$ cat config.mk
export PLATFORM = ihp-sg13g2
export DESIGN_NAME = keypad_uart_tx
export DESIGN_NICKNAME = d
export VERILOG_FILES = /design/src/rtl/keypad_uart_pkg.sv /design/src/rtl/key_fifo.sv /design/src/rtl/keypad_uart_tx.sv
export SDC_FILE = /design/constraint.sdc
export NUM_CORES = 1
export LEC_CHECK = 0
export ABC_CLOCK_PERIOD_IN_PS = 1900
export BUFFER_PORTS_ARGS = -buffer_cell sg13g2_buf_2
export CORE_MARGIN = 20
export CORE_UTILIZATION = 52
export CTS_CLUSTER_DIAMETER = 40
export DETAILED_ROUTE_END_ITERATION = 8
export PLACE_DENSITY = 0.77
export RECOVER_POWER = 50
export SYNTH_ARGS = -nofsm -noshare
export SYNTH_HDL_FRONTEND = slang
export SYNTH_HIERARCHICAL = 1
export SYNTH_SLANG_ARGS = --single-unit
$ cat constraint.sdc
create_clock -name hz100 -period 1.9 [get_ports hz100]
set_clock_uncertainty 0.2 [all_clocks]
set_input_delay 0.38 -clock hz100 [delete_from_list [all_inputs] [get_ports hz100]]
set_output_delay 0.38 -clock hz100 [all_outputs]
set_load 0.02 [all_outputs]
$ cat src/rtl/keypad_uart_pkg.sv
// Shared types and helpers for the keypad-to-UART transmit path.
package keypad_uart_pkg;

    typedef enum logic [1:0] {IDLE, PULSE, WAIT} tx_state_t;

    localparam logic [7:0] ASCII_0 = 8'h30;
    localparam logic [7:0] ASCII_A = 8'h41;
    localparam logic [7:0] ASCII_W = 8'h57;

    // 0-9 -> '0'-'9', 10-15 -> 'A'-'F', 16-19 -> 'W'-'Z'
    function automatic logic [7:0] code_to_ascii(input logic [4:0] code);
        logic [7:0] c;
        c = {3'b000, code};
        if (code < 5'd10)
            return ASCII_0 + c;
        else if (code < 5'd16)
            return ASCII_A + (c - 8'd10);
        else
            return ASCII_W + (c - 8'd16);
    endfunction

endpackage

$ cat src/rtl/key_fifo.sv
// Small show-ahead byte FIFO; dout always presents the head entry.
module key_fifo #(
    parameter int DEPTH = 4
) (
    input  logic                     clk,
    input  logic                     reset,
    input  logic                     push,
    input  logic [7:0]               din,
    input  logic                     pop,
    output logic [7:0]               dout,
    output logic [$clog2(DEPTH):0]   count,
    output logic                     full,
    output logic                     empty
);

    localparam int AW = $clog2(DEPTH);
    localparam int CW = AW + 1;

    logic [7:0]    mem [DEPTH];
    logic [AW-1:0] rd_ptr;
    logic [AW-1:0] wr_ptr;
    logic          do_push;
    logic          do_pop;

    assign full    = (count == CW'(DEPTH));
    assign empty   = (count == '0);
    assign do_pop  = pop & ~empty;
    // A pop in the same cycle frees the slot, so a full FIFO still accepts.
    assign do_push = push & (~full | do_pop);
    assign dout    = mem[rd_ptr];

    always_ff @(posedge clk) begin
        if (do_push)
            mem[wr_ptr] <= din;
    end

    always_ff @(posedge clk) begin
        if (reset) begin
            rd_ptr <= '0;
            wr_ptr <= '0;
            count  <= '0;
        end else begin
            if (do_push)
                wr_ptr <= wr_ptr + AW'(1);
            if (do_pop)
                rd_ptr <= rd_ptr + AW'(1);
            if (do_push && !do_pop)
                count <= count + CW'(1);
            else if (do_pop && !do_push)
                count <= count - CW'(1);
        end
    end

endmodule

$ cat src/rtl/keypad_uart_tx.sv
// Push-button press -> key code -> ASCII byte -> FIFO -> UART strobe interface.
//
//   state | meaning
//   IDLE  | waiting for a queued byte and txready; loads txdata and pops on start
//   PULSE | txclk high for exactly one cycle
//   WAIT  | txdata held; returns to IDLE once txready is seen
module keypad_uart_tx
    import keypad_uart_pkg::*;
#(
    parameter int NKEYS = 20,
    parameter int DEPTH = 4
) (
    input  logic                     hz100,
    input  logic                     reset,
    input  logic [NKEYS-1:0]         pb,
    input  logic                     txready,
    output logic [7:0]               txdata,
    output logic                     txclk,
    output logic [4:0]               keycode,
    output logic                     keyvalid,
    output logic [$clog2(DEPTH):0]   count,
    output logic                     overflow
);

    logic [NKEYS-1:0] s1;
    logic [NKEYS-1:0] s2;
    logic             prev;
    logic [1:0]       settle;
    logic             armed;
    logic             press;
    logic             push_ok;
    logic             pop;
    logic [4:0]       code;
    logic [7:0]       fifo_dout;
    logic             full;
    logic             empty;
    tx_state_t        state;

    always_comb begin
        code = '0;
        for (int i = 0; i < NKEYS; i++)
            if (s2[i])
                code = 5'(i);
    end

    // Buttons already held through reset must be released once before they count.
    assign press   = armed & (|s2) & ~prev;
    assign pop     = (state == IDLE) & ~empty & txready;
    assign push_ok = press & (~full | pop);

    always_ff @(posedge hz100) begin
        if (reset) begin
            s1       <= '0;
            s2       <= '0;
            prev     <= 1'b0;
            settle   <= 2'd2;
            armed    <= 1'b0;
            keycode  <= '0;
            keyvalid <= 1'b0;
            overflow <= 1'b0;
        end else begin
            s1       <= pb;
            s2       <= s1;
            prev     <= |s2;
            keyvalid <= push_ok;
            if (settle != 2'd0)
                settle <= settle - 2'd1;
            else if (~|s2)
                armed <= 1'b1;
            if (push_ok)
                keycode <= code;
            if (press && !push_ok)
                overflow <= 1'b1;
        end
    end

    key_fifo #(.DEPTH(DEPTH)) u_fifo (
        .clk   (hz100),
        .reset (reset),
        .push  (push_ok),
        .din   (code_to_ascii(code)),
        .pop   (pop),
        .dout  (fifo_dout),
        .count (count),
        .full  (full),
        .empty (empty)
    );

    always_ff @(posedge hz100) begin
        if (reset) begin
            state  <= IDLE;
            txdata <= '0;
            txclk  <= 1'b0;
        end else begin
            case (state)
                IDLE: begin
                    txclk <= 1'b0;
                    if (pop) begin
                        txdata <= fifo_dout;
                        txclk  <= 1'b1;
                        state  <= PULSE;
                    end
                end
                PULSE: begin
                    txclk <= 1'b0;
                    state <= WAIT;
                end
                WAIT: begin
                    txclk <= 1'b0;
                    if (txready)
                        state <= IDLE;
                end
                default: begin
                    txclk <= 1'b0;
                    state <= IDLE;
                end
            endcase
        end
    end

endmodule
Yosys cells after proc, flatten, opt, wreduce, memory -nomap -nowiden
Memory sizes are Yosys's and may differ from the RTL's. A register that Yosys moved wholly into a read port is not among the register bits.
Cells that the tools add are included.

cells by class
  equal/unequal tests = 5
  order comparisons = 2
  add/subtract/negate cells = 10
  mux-type cells = 29
  reductions and logical operators = 15
  bitwise operators = 15

operators with widths
  cell                   count
  $mux W5                18
  $reduce_or A20 Y1      1
  $add A7 B8 Y8 const A  2
  $mux W8                2
  $add A6 B5 Y7 const A  1
  $and A1 B1 Y1          7
  $mux W3                2
  $not A1 Y1             6
  $pmux W2 S3            1
  $reduce_and A2 Y1      3
  $sub A5 B4 Y6 const B  1
  $sub A5 B5 Y6 const B  1
  $lt A5 B4 Y1 const B   1
  $lt A5 B5 Y1 const B   1
  $add A2 B1 Y2 const B  2
  $mux W1                4
  $mux W2                2
  $ne A2 B2 Y1 const B   2
  $reduce_bool A2 Y1     2
  $add A3 B1 Y3 const B  1
  $eq A3 B3 Y1 const B   1
  $logic_and A1 B1 Y1    3
  $logic_not A1 Y1       3
  $logic_not A3 Y1       1
  7 further kinds        8

word-level totals
  RAM bits = 32
  bits in registers = 61
  memories kept = 1

memories
  name        depth  width  read ports  clocked after Yosys merged registers in  write ports  RTL line        source
  u_fifo.mem  4      8      1           1                                        1            key_fifo.sv:19  logic [7:0] mem [DEPTH];

Depth between registers and ports, before layout
Gate-level depths: netlist (run 1).

  word-level depth = 23
  mapped depth = 10
  depth with buffers taken out = 8

Cells and area by module
Netlist (run 1), hierarchy kept.

by module, submodules not included
  module          area each (um2)  cells an instance  seq. area each (um2)  times used
  keypad_uart_tx  4612.2           234                3037.3                1
  key_fifo        3411.1           129                2008.5                1

Worst setup path before layout (run 1)
Ideal clock, no wire load.

  kind = input port to flip-flop
  from = input port txready
  to = memory u_fifo.mem[0][6]
  slack = -9 ps
  buffers on the path = 1
  stages on the path = 8
  data arrival time = 1585 ps
  data required time = 1576 ps
  cell sequence = inv_1 > or4_2 > and2_1 > nor3_2 > buf_8 > o21ai_1 > nor3_2 > mux2_2

on the way
  cells in the longest elaborated chain, start to end = 6
  elaborated cells on any way between the ends = 8

ends and longest elaborated chain
  what                           RTL line              source
  from (decl)                    keypad_uart_tx.sv:16  input logic txready,
  $and A1 B1 Y1                  keypad_uart_tx.sv:48  assign pop = (state == IDLE) & ~empty & txready;
  $or A1 B1 Y1                   keypad_uart_tx.sv:49  assign push_ok = press & (~full | pop);
  $and A1 B1 Y1                  keypad_uart_tx.sv:49
  net push_ok                    keypad_uart_tx.sv:31  logic push_ok;
  $and A1 B1 Y1                  key_fifo.sv:29        assign do_push = push & (~full | do_pop);
  $mux W1                        key_fifo.sv:33        if (do_push)
  $mux W1 (not written as such)  key_fifo.sv:34        mem[wr_ptr] <= din;
  to (decl)                      key_fifo.sv:19

The timed path passes the listed nets, and every way through them passes these cells.

Final worst setup path (run 1)
  from = register s2[14]
  to = register u_fifo.count[1]

on the way
  cells in the longest elaborated chain, start to end = 8
  elaborated cells on any way between the ends = 10

ends and longest elaborated chain
  what                                 RTL line              source
  from (decl)                          keypad_uart_tx.sv:26  logic [NKEYS-1:0] s2;
  from (signal assigned)               keypad_uart_tx.sv:54  s2 <= '0;
  from (signal assigned)               keypad_uart_tx.sv:63  s2 <= s1;
  $reduce_or A20 Y1 *                  keypad_uart_tx.sv:47  assign press = armed & (|s2) & ~prev;
  $and A1 B1 Y1 * (2 in series)        keypad_uart_tx.sv:47
  $and A1 B1 Y1 *                      keypad_uart_tx.sv:49
  $and A1 B1 Y1 *                      key_fifo.sv:29
  $logic_not A1 Y1                     key_fifo.sv:49        else if (do_pop && !do_push)
  $logic_and A1 B1 Y1                  key_fifo.sv:49
  $reduce_bool A2 Y1 (no source line)  n/a
  to (signal assigned)                 key_fifo.sv:48        count <= count + CW'(1);
  to (signal assigned)                 key_fifo.sv:50        count <= count - CW'(1);
  to (decl)                            key_fifo.sv:11        output logic [$clog2(DEPTH):0] count,

Mark *: on every way between the ends. The rest lies on a longest branch, timed or not.
A chain may end at the register's enable or synchronous reset.

==> results of run 1 <==
-- final cells by class --
cell class	count	area, µm²
clock buffer	17	392
clock inverter	9	49.0
fill	695	4910
inverter	13	83.5
multi-input combinational	232	2750
sequential	103	5050
tie	107	777
timing repair buffer	93	967
-- power by group --
group | internal, W | switching [W]
registers | 0.00309 | 0.0000464
clock network | 0.000650 | 0.000514
logic | 0.000199 | 0.000130
-- Yosys cell counts (3+ instances only) --
cell type / number / area share, %
a21o_1: 4 / 0.63
a21oi_1: 25 / 2.8
and2_1: 3 / 0.34
buf_1: 8 / 0.72
dfrbpq_1: 103 / 63
inv_1: 13 / 0.88
mux2_1: 16 / 3.6
mux2_2: 16 / 4.0
mux4_1: 8 / 3.8
nand2_1: 24 / 2.2
nand2b_1: 15 / 1.7
nand3_1: 4 / 0.45
nor2_1: 20 / 1.8
nor2b_1: 46 / 5.2
nor3_1: 6 / 0.68
nor3_2: 4 / 0.81
nor4_1: 5 / 0.68
o21ai_1: 10 / 1.1
xor2_1: 5 / 0.90
-- repair_timing --
item	in CTS	in global routing
hold endpoints to repair	20	0
endpoints found under the setup margin	0	1
hold buffers	20	0
resized for setup	0	1
-- worst max-delay path, stage by stage, from the launching register on --
cell and delay (ns):
dfrbpq_1 0.21, nor4_2 0.18, and2_2 0.17, and4_2 0.21
nor3_2 0.06, buf_1 0.12, buf_1 0.14, nor2b_2 0.10
nand2b_1 0.08, a21o_1 0.12, a21oi_1 0.07
-- stage by stage --
step           TNS (ns)  util [%]  setup slack [ns]  std cells  hold WS [ns]
6_report              0      67.2             0.120        574        0.0579
5_1_grt               0      67.2           0.00441        574        0.0508
4_1_cts               0      67.4            0.0875        574        0.0136
3_5_place_dp    -0.0403      62.3           -0.0348        528        0.0495
3_3_place_gp          0      62.3            0.0352        528        0.0496
2_1_floorplan   -0.0220         -          -0.00323        467        0.0464
-- layout by cell type, fill, tap and decap left out, types with 3 or more instances in the layout --
master	n
mux2_1	16
xor2_1	5
nor3_1	6
dlygate4sd3_1	20
a21oi_1	25
buf_2	25
nand2_1	24
buf_8	20
mux2_2	16
nand3_1	4
tielo	4
and2_1	3
tiehi	103
nor2b_1	45
nor2_1	20
nor4_1	5
a21o_1	4
inv_1	21
mux4_1	8
dfrbpq_1	103
nor3_2	4
nand2b_1	15
buf_1	44
o21ai_1	10
-- worst min-delay path by stage --
stage                 end  slack, ns  cells past startpoint
4_1_cts        keycode[0]       0.01                      2
3_3_place_gp       s2[13]       0.05                      1
3_5_place_dp        s2[4]       0.05                      1
2_1_floorplan       s2[0]       0.05                      1
6_report           s2[17]       0.06                      1
5_1_grt          state[1]       0.05                      4
-- kinds of logic (layout without fill, tap and decap cells) --
family | count (synthesis) | in the layout | synth area share (%)
XOR/XNOR | 7 | 7 | 1.27
multiplexers | 40 | 40 | 11.4
other | 3 | 107 | 0.271
flip-flops | 103 | 103 | 62.9
AO/OA/AOI/OAI | 40 | 40 | 4.77
AND/OR/NAND/NOR | 145 | 145 | 16.8
buffers and inverters | 25 | 132 | 2.56
-- registers in the layout, summed over array words and instances (netlist names), named ones only --
name           flops
s1                20
txclk              1
prev               1
txdata             8
settle             2
s2                20
u_fifo/mem        32
u_fifo/rd_ptr      2
overflow           1
state              2
keycode            5
armed              1
u_fifo/count       3
u_fifo/wr_ptr      2
keyvalid           1
-- layer usage --
layer,GRT usage (%),vias to the layer above,part of all wire (%)
Metal1,-,1628,-
Metal2,17.5,1246,58
Metal3,9.54,25,40
Metal4,0.0684,0,1.4
Metal5,0,-,0
==> results.ini, run 1 <==
[cells_and_area]
fin_area_um2 = 10100
flow.area_growth_from_synthesis_pct = 25.5
antenna_cells_inserted = 0
drive_gt1_share_pct = 13.8
fin_nets = 590

[cts]
cts_inserted_buffers = 17
clk_path_buf_depth = 2
clockRootBuffer = buf_4
cts.repair_timing.setup_buffer_count = 0
cts_tree = built
htree_num_levels = 4
clk-insertion-delay-late_ns = 0.34
clk_pin_slew_ns = 0.04
cts_sinks = 103

[detailed_routing]
final_antenna_net_count = 0
drt_pre_antenna_iters = 5
drc = 0
metal4_length_um = 172
metal3_length_mm = 4.84
routed_wl_per_cell_um = 20.9
num_vias = 2899
initial_detailed_routing_violation_count = 112
viasPerCell = 5.05
drt-metal2-wl_mm = 7.00
detail_route.wirelength_mm = 12.0

[timing]
timing_worst_slew_pin_value_ns = 0.419
setup_viol = 0
post-route-min-period_ns = 1.78
worst_slew_margin_rel_pct = 83.3
period_share_pct = 93.7
rsz0062_at_grt = no
fanout_violations = 1
finalHoldViolations = 0
final-max-slew-violation-count = 0
clock.fmax_ghz = 0.562

[critical_path]
startpoint = s2[14]
r2r-start = s2[14]
setup.worst_path.end = u_fifo/count[1]
start_kind = flop
r2r_cells = 10
crit_path_arrival_time_ns = 1.79
cp.required_ns = 1.91
worstSetupEndpointType = flop
reg2reg_to = u_fifo/count[1]
class_of_the_most_critical_setup_path = flop to flop
reg2reg_setup_slack_ns = 0.12
cp_max_fo = 7

[floorplanning]
die-height_um = 164
initial_core_util_pct = 53.6
core_um2 = 15000
num_io_pins = 42
die_x_um = 164
tap-cell-count = 0
rows = 32
die_area_um2 = 27000

[global_route]
grt_overflow = 0
grt_use_total_pct = 6.54
grt_antenna_before_repair = 0
first_global_vias = 3104
grt_start_max_net_pins = 17
grt_pass1_wl_mm = 19.7

[synthesis]
syn_area_per_cell_um2 = 22.1
synthesis.area_um2 = 8020
netlist_instances = 363
yosysUniqueCellTypes = 37
ys.flop_type = dfrbpq_1
synth-warning-count = 4
synth-seq-cells = 103
synth_sequential_area_ratio_pct = 62.9

[power]
max-vdd-ir-drop_uv = 6530
p_leak_nw = 370
total_power_after_layout_w = 0.00463
p_per_area_nw_per_um2 = 460

[placed_design]
place.port_buffers = 41
routabilityCongestion = 0.500
dpl_cell_area_um2 = 9330
dp_hpwl_mm = 9.04

[run_status]
status = complete, but fails checks
violated_checks = max-fanout violations

[flow_run]
number_of_max_cap_violations = 0

[min_path]
worst_min_delay_path_startpoint = s1[17]
hold_class = flop to flop

Note: power is estimated with default switching activity, not from simulation.
==> inputs of run 2 (changes only) <==
--- a/config.mk
+++ b/config.mk
@@ -5,13 +5,13 @@
 export SDC_FILE = /design/constraint.sdc
 export NUM_CORES = 1
 export LEC_CHECK = 0
-export ABC_CLOCK_PERIOD_IN_PS = 1900
+export ABC_CLOCK_PERIOD_IN_PS = 2300
 export BUFFER_PORTS_ARGS = -buffer_cell sg13g2_buf_2
 export CORE_MARGIN = 20
-export CORE_UTILIZATION = 52
+export CORE_UTILIZATION = 63
 export CTS_CLUSTER_DIAMETER = 40
 export DETAILED_ROUTE_END_ITERATION = 8
-export PLACE_DENSITY = 0.77
+export PLACE_DENSITY = 0.87
 export RECOVER_POWER = 50
 export SYNTH_ARGS = -nofsm -noshare
 export SYNTH_HDL_FRONTEND = slang
==> constraint.sdc (replaced) <==
create_clock -name hz100 -period 2.3 [get_ports hz100]
set_clock_uncertainty 0.2 [all_clocks]
set_input_delay 0.46 -clock hz100 [delete_from_list [all_inputs] [get_ports hz100]]
set_output_delay 0.46 -clock hz100 [all_outputs]
set_load 0.02 [all_outputs]
==> run 2 against run 1 <==
The run still ends with max-fanout violations unresolved. Sequential power fell by 18%. Routed wire length fell by 0.99%. Maximum frequency fell by 6.9%. Global-route usage rose by 0.70 points. Clock power fell by 18%. Core utilization rose by 10 points.
==> results.ini, run 2 (synthesized netlist as in run 1, its figures left out) <==
[cells_and_area]
antenna_cells_inserted = 0  ; unchanged
fillerInstances = 479  ; -31%
register_area_um2 = 5050  ; unchanged
drive_gt1_share_pct = 13.9  ; +0.15 points
largest_registers = u_fifo/mem: 32 flops, s1: 20 flops, s2: 20 flops
layout_common_cells = dfrbpq_1 (103), tiehi (103), nor2b_1 (46), buf_1 (31), buf_2 (27)
final_core_utilization_pct = 77.6  ; +10 points
flow.area_growth_from_synthesis_pct = 19.1
multiInputGateArea_um2 = 2750  ; -0.13%
final_non_filler_cells = 539  ; -6.1%
largest_reg_flops = 32  ; unchanged
fin_nets = 555  ; -5.9%
top_reg_by_flops = u_fifo/mem

[detailed_routing]
drc = 0  ; unchanged
final_antenna_net_count = 0  ; unchanged
drt_pre_antenna_iters = 4  ; -1
viasPerCell = 5.38  ; +6.5%
detail_route.wirelength_mm = 11.9  ; -0.99%
initial_detailed_routing_violation_count = 153  ; +37%
routed_wl_per_cell_um = 22.1  ; +5.4%
num_vias = 2899  ; unchanged

[power]
sw_frac_of_total_pct = 14.8  ; -0.15 points
combinational_power_share_pct = 6.6  ; -0.5 points
max-vdd-ir-drop_uv = 3990  ; -39%
clockPowerShare_pct = 25.2  ; about the same
total_switching_power_w = 0.000560  ; -19%
p_leak_nw = 230  ; -38%
power.share.sequential_pct = 68.2  ; +0.5 points
internal-power_w = 0.00323  ; -18%
p_per_area_nw_per_um2 = 397  ; -14%

[timing]
fanout_violations = 1  ; unchanged
finalHoldViolations = 0  ; unchanged
rsz0062_at_grt = no
final-max-slew-violation-count = 0  ; unchanged
period_share_pct = 83.1  ; -11 points
fin_tns_setup_ns = 0  ; unchanged
timing_worst_slew_pin_value_ns = 0.409  ; -0.00946 ns
setup_viol = 0  ; unchanged
worst_slew_margin_rel_pct = 83.7  ; +0.38 points
post-route-min-period_ns = 1.91  ; +0.131 ns
clock.fmax_ghz = 0.523  ; -6.9%
hold_ws_ns = 0.0597  ; +0.00181 ns

[critical_path]
cp_slowest_cell = nor2_2
cp_max_fo = 8  ; +1
critical_path.max_stage_delay_ns = 0.26  ; +0.05 ns
class_of_the_most_critical_setup_path = flop to flop
crit_chain = nor3_1, or4_2, and2_1, nor3_2, and2_1, o21ai_1, nor2_2, mux2_1
cp.required_ns = 2.32  ; +0.41 ns
crit_path_arrival_time_ns = 1.93  ; +0.14 ns
cpLargestDelayFamily = simple AND/OR/NAND/NOR gates
critical_path_buf_inv_count = 0  ; -2
worstSetupEndpointType = flop
start_kind = flop
cp_common_cell = and2_1

[cts]
cts_inserted_buffers = 17  ; unchanged
clockRootBuffer = buf_4
cts.repair_timing.setup_buffer_count = 0  ; unchanged
clk_path_buf_depth = 2  ; unchanged
ctsResizeCount = 0  ; unchanged
clk_pin_slew_ns = 0.04  ; about the same
cts_tree = built
clk-insertion-delay-late_ns = 0.34  ; about the same
ctsHoldBuffers = 0  ; -100%
cts_sinks = 103  ; unchanged
htree_num_levels = 4  ; unchanged

[floorplanning]
rows = 29  ; -9.4%
tap-cell-count = 0  ; unchanged
core_um2 = 12300  ; -18%
die_area_um2 = 23400  ; -13%
die_x_um = 153  ; -6.9%
num_io_pins = 42  ; unchanged
initial_core_util_pct = 65.2  ; +12 points
die-height_um = 153  ; -6.9%

[global_route]
grt_pass1_wl_mm = 19.3  ; -2.4%
grt_start_max_net_pins = 17  ; unchanged
grt_use_total_pct = 7.24  ; +0.70 points
grt_antenna_before_repair = 0  ; unchanged
grt_overflow = 0  ; unchanged
first_global_vias = 3032  ; -2.3%

[run_status]
violated_checks = max-fanout violations
status = complete, but fails checks

[flow_run]
number_of_max_cap_violations = 0  ; unchanged

[placed_design]
place.port_buffers = 41  ; unchanged
dp.cells = 513  ; -2.8%
routabilityCongestion = 0.497  ; -0.62%
dp_hpwl_mm = 8.54  ; -5.4%

[min_path]
hold_class = flop to flop

[run 2: cell count changes in the layout (fill, tap and decap cells not counted)]
cell / before / now
dlygate4sd3_1: 20 / 0
buf_8: 20 / 16
buf_1: 44 / 31
nor2b_2: 2 / 1
inv_8: 1 / 0
nor2b_1: 45 / 46
inv_1: 21 / 22
buf_2: 25 / 27
[run 2: per-layer routing]
layer / track usage [%] / wire, µm / up-vias
Metal1: - / - / 1561
Metal2: 19.6 / 6860 / 1266
Metal3: 10.1 / 4580 / 70
Metal4: 0.468 / 441 / 2
Metal5: 0 / 0 / -
[run 2: per-stage QoR]
stage	cell area, µm²	setup slack [ns]	power (W)
floorplan	8780	0.311	0.00280
detailed placement	9150	0.188	0.00286
finish	9550	0.389	0.00379
global placement	9150	0.247	0.00285
global route	9550	0.271	0.00390
CTS	9590	0.392	0.00381
[run 2: power groups by stage]
stage | Sequential, W | Combinational [W] | Clock [W]
6_report | 0.00259 | 0.000250 | 0.000956
5_1_grt | 0.00259 | 0.000274 | 0.00103
4_1_cts | 0.00259 | 0.000248 | 0.000973
3_5_place_dp | 0.00261 | 0.000243 | 0
3_3_place_gp | 0.00261 | 0.000237 | 0
2_1_floorplan | 0.00260 | 0.000198 | 0
[run 2: layout make-up]
| cell class | count | share of cell area [%] |
|---|---|---|
| Inverter | 13 | 0.741 |
| Multi-Input combinational cell | 232 | 28.8 |
| Clock buffer | 17 | 4.10 |
| Tie cell | 107 | 8.13 |
| Sequential cell | 103 | 52.8 |
| Timing Repair Buffer | 58 | 4.92 |
| Clock inverter | 9 | 0.513 |
[run 2: final timing paths]
kind | slack [ns] | from | end | depth (start not counted)
max | 0.39 | u_fifo/count[2] | u_fifo/mem[1][4] | 8
min | 0.06 | s1[18] | s2[18] | 1
max reg2reg | 0.39 | u_fifo/count[2] | u_fifo/mem[1][4] | 8
min reg2reg | 0.06 | s1[18] | s2[18] | 1
==> inputs of run 3 (changes only) <==
--- a/config.mk
+++ b/config.mk
@@ -5,13 +5,13 @@
 export SDC_FILE = /design/constraint.sdc
 export NUM_CORES = 1
 export LEC_CHECK = 0
-export ABC_CLOCK_PERIOD_IN_PS = 2300
+export ABC_CLOCK_PERIOD_IN_PS = 1840
 export BUFFER_PORTS_ARGS = -buffer_cell sg13g2_buf_2
 export CORE_MARGIN = 20
-export CORE_UTILIZATION = 63
+export CORE_UTILIZATION = 58
 export CTS_CLUSTER_DIAMETER = 40
 export DETAILED_ROUTE_END_ITERATION = 8
-export PLACE_DENSITY = 0.87
+export PLACE_DENSITY = 0.81
 export RECOVER_POWER = 50
 export SYNTH_ARGS = -nofsm -noshare
 export SYNTH_HDL_FRONTEND = slang
==> constraint.sdc (replaced) <==
create_clock -name hz100 -period 1.84 [get_ports hz100]
set_clock_uncertainty 0.2 [all_clocks]
set_input_delay 0.368 -clock hz100 [delete_from_list [all_inputs] [get_ports hz100]]
set_output_delay 0.368 -clock hz100 [all_outputs]
set_load 0.02 [all_outputs]
==> run 3 against run 2 <==
The run still ends with max-fanout violations unresolved. Hold slack lost 0.0013 ns. Critical path depth up 1. Register-to-register slack lost 0.30 ns. Flip-flop and latch count did not move. First-iteration DRC count down 25%. Non-clock buffer count is 37 higher.
==> results.ini, run 3 (synthesized netlist as in run 1, its figures left out) <==
[run_status]
status = complete, but fails checks
violated_checks = max-fanout violations

[floorplanning]
num_io_pins = 42  ; unchanged
die_x_um = 158  ; +3.1%
die-height_um = 158  ; +3.1%
tap-cell-count = 0  ; unchanged
die_area_um2 = 24800  ; +6.3%
core_um2 = 13300  ; +7.9%
initial_core_util_pct = 60.4  ; -4.8 points
rows = 30  ; +3.4%

[cells_and_area]
layout_common_cells = tiehi (103), dfrbpq_1 (101), nor2b_1 (44), buf_1 (44), buf_2 (26)
multiInputGateArea_um2 = 2760  ; +0.26%
final_core_utilization_pct = 76.1  ; -1.5 points
top_reg_by_flops = u_fifo/mem
flow.area_growth_from_synthesis_pct = 25.9
drive_gt1_share_pct = 14.4  ; +0.50 points
antenna_cells_inserted = 0  ; unchanged
register_area_um2 = 5050  ; about the same
final_common_cell = tiehi
largest_registers = u_fifo/mem: 32 flops, s1: 20 flops, s2: 20 flops
fin_area_um2 = 10100  ; +5.7%
largest_reg_flops = 32  ; unchanged
fillerInstances = 546  ; +14%
fin_nets = 592  ; +6.7%

[placed_design]
place.port_buffers = 41  ; unchanged
dpl_cell_area_um2 = 9330  ; +1.9%
routabilityCongestion = 0.486  ; -2.4%
dp_hpwl_mm = 9.03  ; +5.7%

[timing]
clock.fmax_ghz = 0.570  ; +8.9%
rsz0062_at_grt = yes
final-max-slew-violation-count = 0  ; unchanged
setup_viol = 0  ; unchanged
fanout_violations = 1  ; unchanged
post-route-min-period_ns = 1.76  ; -0.156 ns
worst_slew_margin_rel_pct = 82.8  ; -0.91 points
timing_worst_slew_pin_value_ns = 0.432  ; +0.0227 ns
period_share_pct = 95.4  ; +12 points
finalHoldViolations = 0  ; unchanged

[critical_path]
crit_chain = nor3_1, or4_2, and2_1, nor3_2, buf_1, nor2b_2, nand2_1, a21o_1, a21oi_1
reg2reg_setup_slack_ns = 0.08  ; -0.30 ns
r2r-start = u_fifo/count[2]
critical_path_buf_inv_count = 1  ; +1
cp_slowest_cell = dfrbpq_2
startpoint = u_fifo/count[2]
worstSetupEndpointType = flop
r2r_cells = 9  ; +1
start_kind = flop
cpLargestDelayFamily = simple AND/OR/NAND/NOR gates
reg2reg_to = u_fifo/count[1]
cp_max_fo = 7  ; -1
class_of_the_most_critical_setup_path = flop to flop
critical_path.max_stage_delay_ns = 0.23  ; -0.03 ns
crit_path_arrival_time_ns = 1.76  ; -0.17 ns
cp.required_ns = 1.85  ; -0.47 ns

[power]
p_leak_nw = 263  ; +14%
clockPowerShare_pct = 25.0  ; -0.2 points
total_switching_power_w = 0.000714  ; +27%
internal-power_w = 0.00407  ; +26%
sw_frac_of_total_pct = 14.9  ; +0.15 points
max-vdd-ir-drop_uv = 4340  ; +8.8%
p_per_area_nw_per_um2 = 474  ; +19%
combinational_power_share_pct = 7.3  ; +0.7 points
power.share.sequential_pct = 67.7  ; -0.5 points

[min_path]
timing.hold.worst_endpoint = s2[15]
worst_min_delay_path_startpoint = s1[15]
min_path_cells = 1  ; unchanged
hold_class = flop to flop

[cts]
clk_path_buf_depth = 2  ; unchanged
cts_sinks = 103  ; unchanged
clk-insertion-delay-late_ns = 0.34  ; about the same
htree_num_levels = 4  ; unchanged
cts_tree = built
clockRootBuffer = buf_4
cts_inserted_buffers = 17  ; unchanged
clk_pin_slew_ns = 0.04  ; about the same

[global_route]
grt_pass1_wl_mm = 19.4  ; +0.86%
grt_use_total_pct = 7.09  ; -0.15 points
grt_start_max_net_pins = 17  ; unchanged
first_global_vias = 3008  ; -0.79%
grt_overflow = 0  ; unchanged
grt_antenna_before_repair = 0  ; unchanged

[detailed_routing]
drt_pre_antenna_iters = 4  ; unchanged
metal4_length_um = 238  ; -46%
routed_wl_per_cell_um = 21.5  ; -2.4%
drc = 0  ; unchanged
final_antenna_net_count = 0  ; unchanged
detail_route.wirelength_mm = 12.4  ; +4.3%
drt-metal2-wl_mm = 7.35  ; +7.1%
metal3_length_mm = 4.80  ; +4.8%
num_vias = 2957  ; +2.0%
initial_detailed_routing_violation_count = 115  ; -25%
viasPerCell = 5.13  ; -4.6%

[flow_run]
number_of_max_cap_violations = 0  ; unchanged

==> run 3: cell types whose count changed in the layout (fill, tap and decap cells not counted), sizes merged <==
cell,before,now
dlygate4sd3,0,21
buf,75,91
==> run 3: through the flow <==
step	hold slack [ns]	worst slack [ns]	instances	power [W]	TNS, ns
finish	0.0584	0.0846	576	0.00478	0
global route	0.0635	-0.0152	576	0.00493	-0.0152
CTS	0.00317	0.00559	574	0.00481	0
detailed placement	0.0489	-0.116	528	0.00359	-0.475
global placement	0.0481	0.00748	528	0.00357	0
floorplan	0.0464	-0.0512	467	0.00350	-0.728
==> run 3: worst max-delay path by stage <==
| stage | slack [ns] | cells after the start | to |
|---|---|---|---|
| 3_3_place_gp | 0.007 | 10 | u_fifo/count[1] |
| 2_1_floorplan | -0.05 | 8 | u_fifo/mem[0][6] |
| 5_1_grt | -0.02 | 10 | u_fifo/count[1] |
| 6_report | 0.08 | 9 | u_fifo/count[1] |
| 3_5_place_dp | -0.12 | 10 | u_fifo/count[1] |
| 4_1_cts | 0.006 | 9 | u_fifo/count[1] |
==> run 3: cell type report <==
type                            instances  area share (%)
Sequential cell                       103            50.0
Clock buffer                           17            3.88
Timing Repair Buffer                   95            9.83
Clock inverter                          9           0.485
Tie cell                              107            7.69
Inverter                               13           0.826
Multi-Input combinational cell        232            27.3
==> run 3: repair_timing <==
item | in CTS | in global routing
setup buffers | 0 | 1
gates resized for setup | 0 | 5
hold endpoints to repair | 20 | 4
hold buffers | 20 | 1
setup endpoints to repair | 0 | 3
==> run 3: power groups by stage <==
stage / clock [W] / combinational [W] / sequential, W
2_1_floorplan: 0 / 0.000249 / 0.00325
3_3_place_gp: 0 / 0.000307 / 0.00326
3_5_place_dp: 0 / 0.000316 / 0.00327
4_1_cts: 0.00123 / 0.000343 / 0.00324
5_1_grt: 0.00130 / 0.000384 / 0.00325
6_report: 0.00120 / 0.000352 / 0.00324
==> run 3: layer usage <==
| metal | vias to the layer above | GRT usage, % | share of wire (%) |
|---|---|---|---|
| Metal4 | 2 | 0 | 1.9 |
| Metal5 | - | 0 | 0.040 |
| Metal3 | 54 | 10.1 | 39 |
| Metal2 | 1277 | 19.4 | 59 |
| Metal1 | 1624 | - | - |
==> run 3: worst register-to-register path, stage delays in order (launching register included) <==
cell      delay (ns)
dfrbpq_2        0.23
nor3_1          0.09
or4_2           0.23
and2_1          0.11
nor3_2          0.11
buf_1           0.16
nor2b_2         0.17
nand2_1         0.10
a21o_1          0.13
a21oi_1         0.09
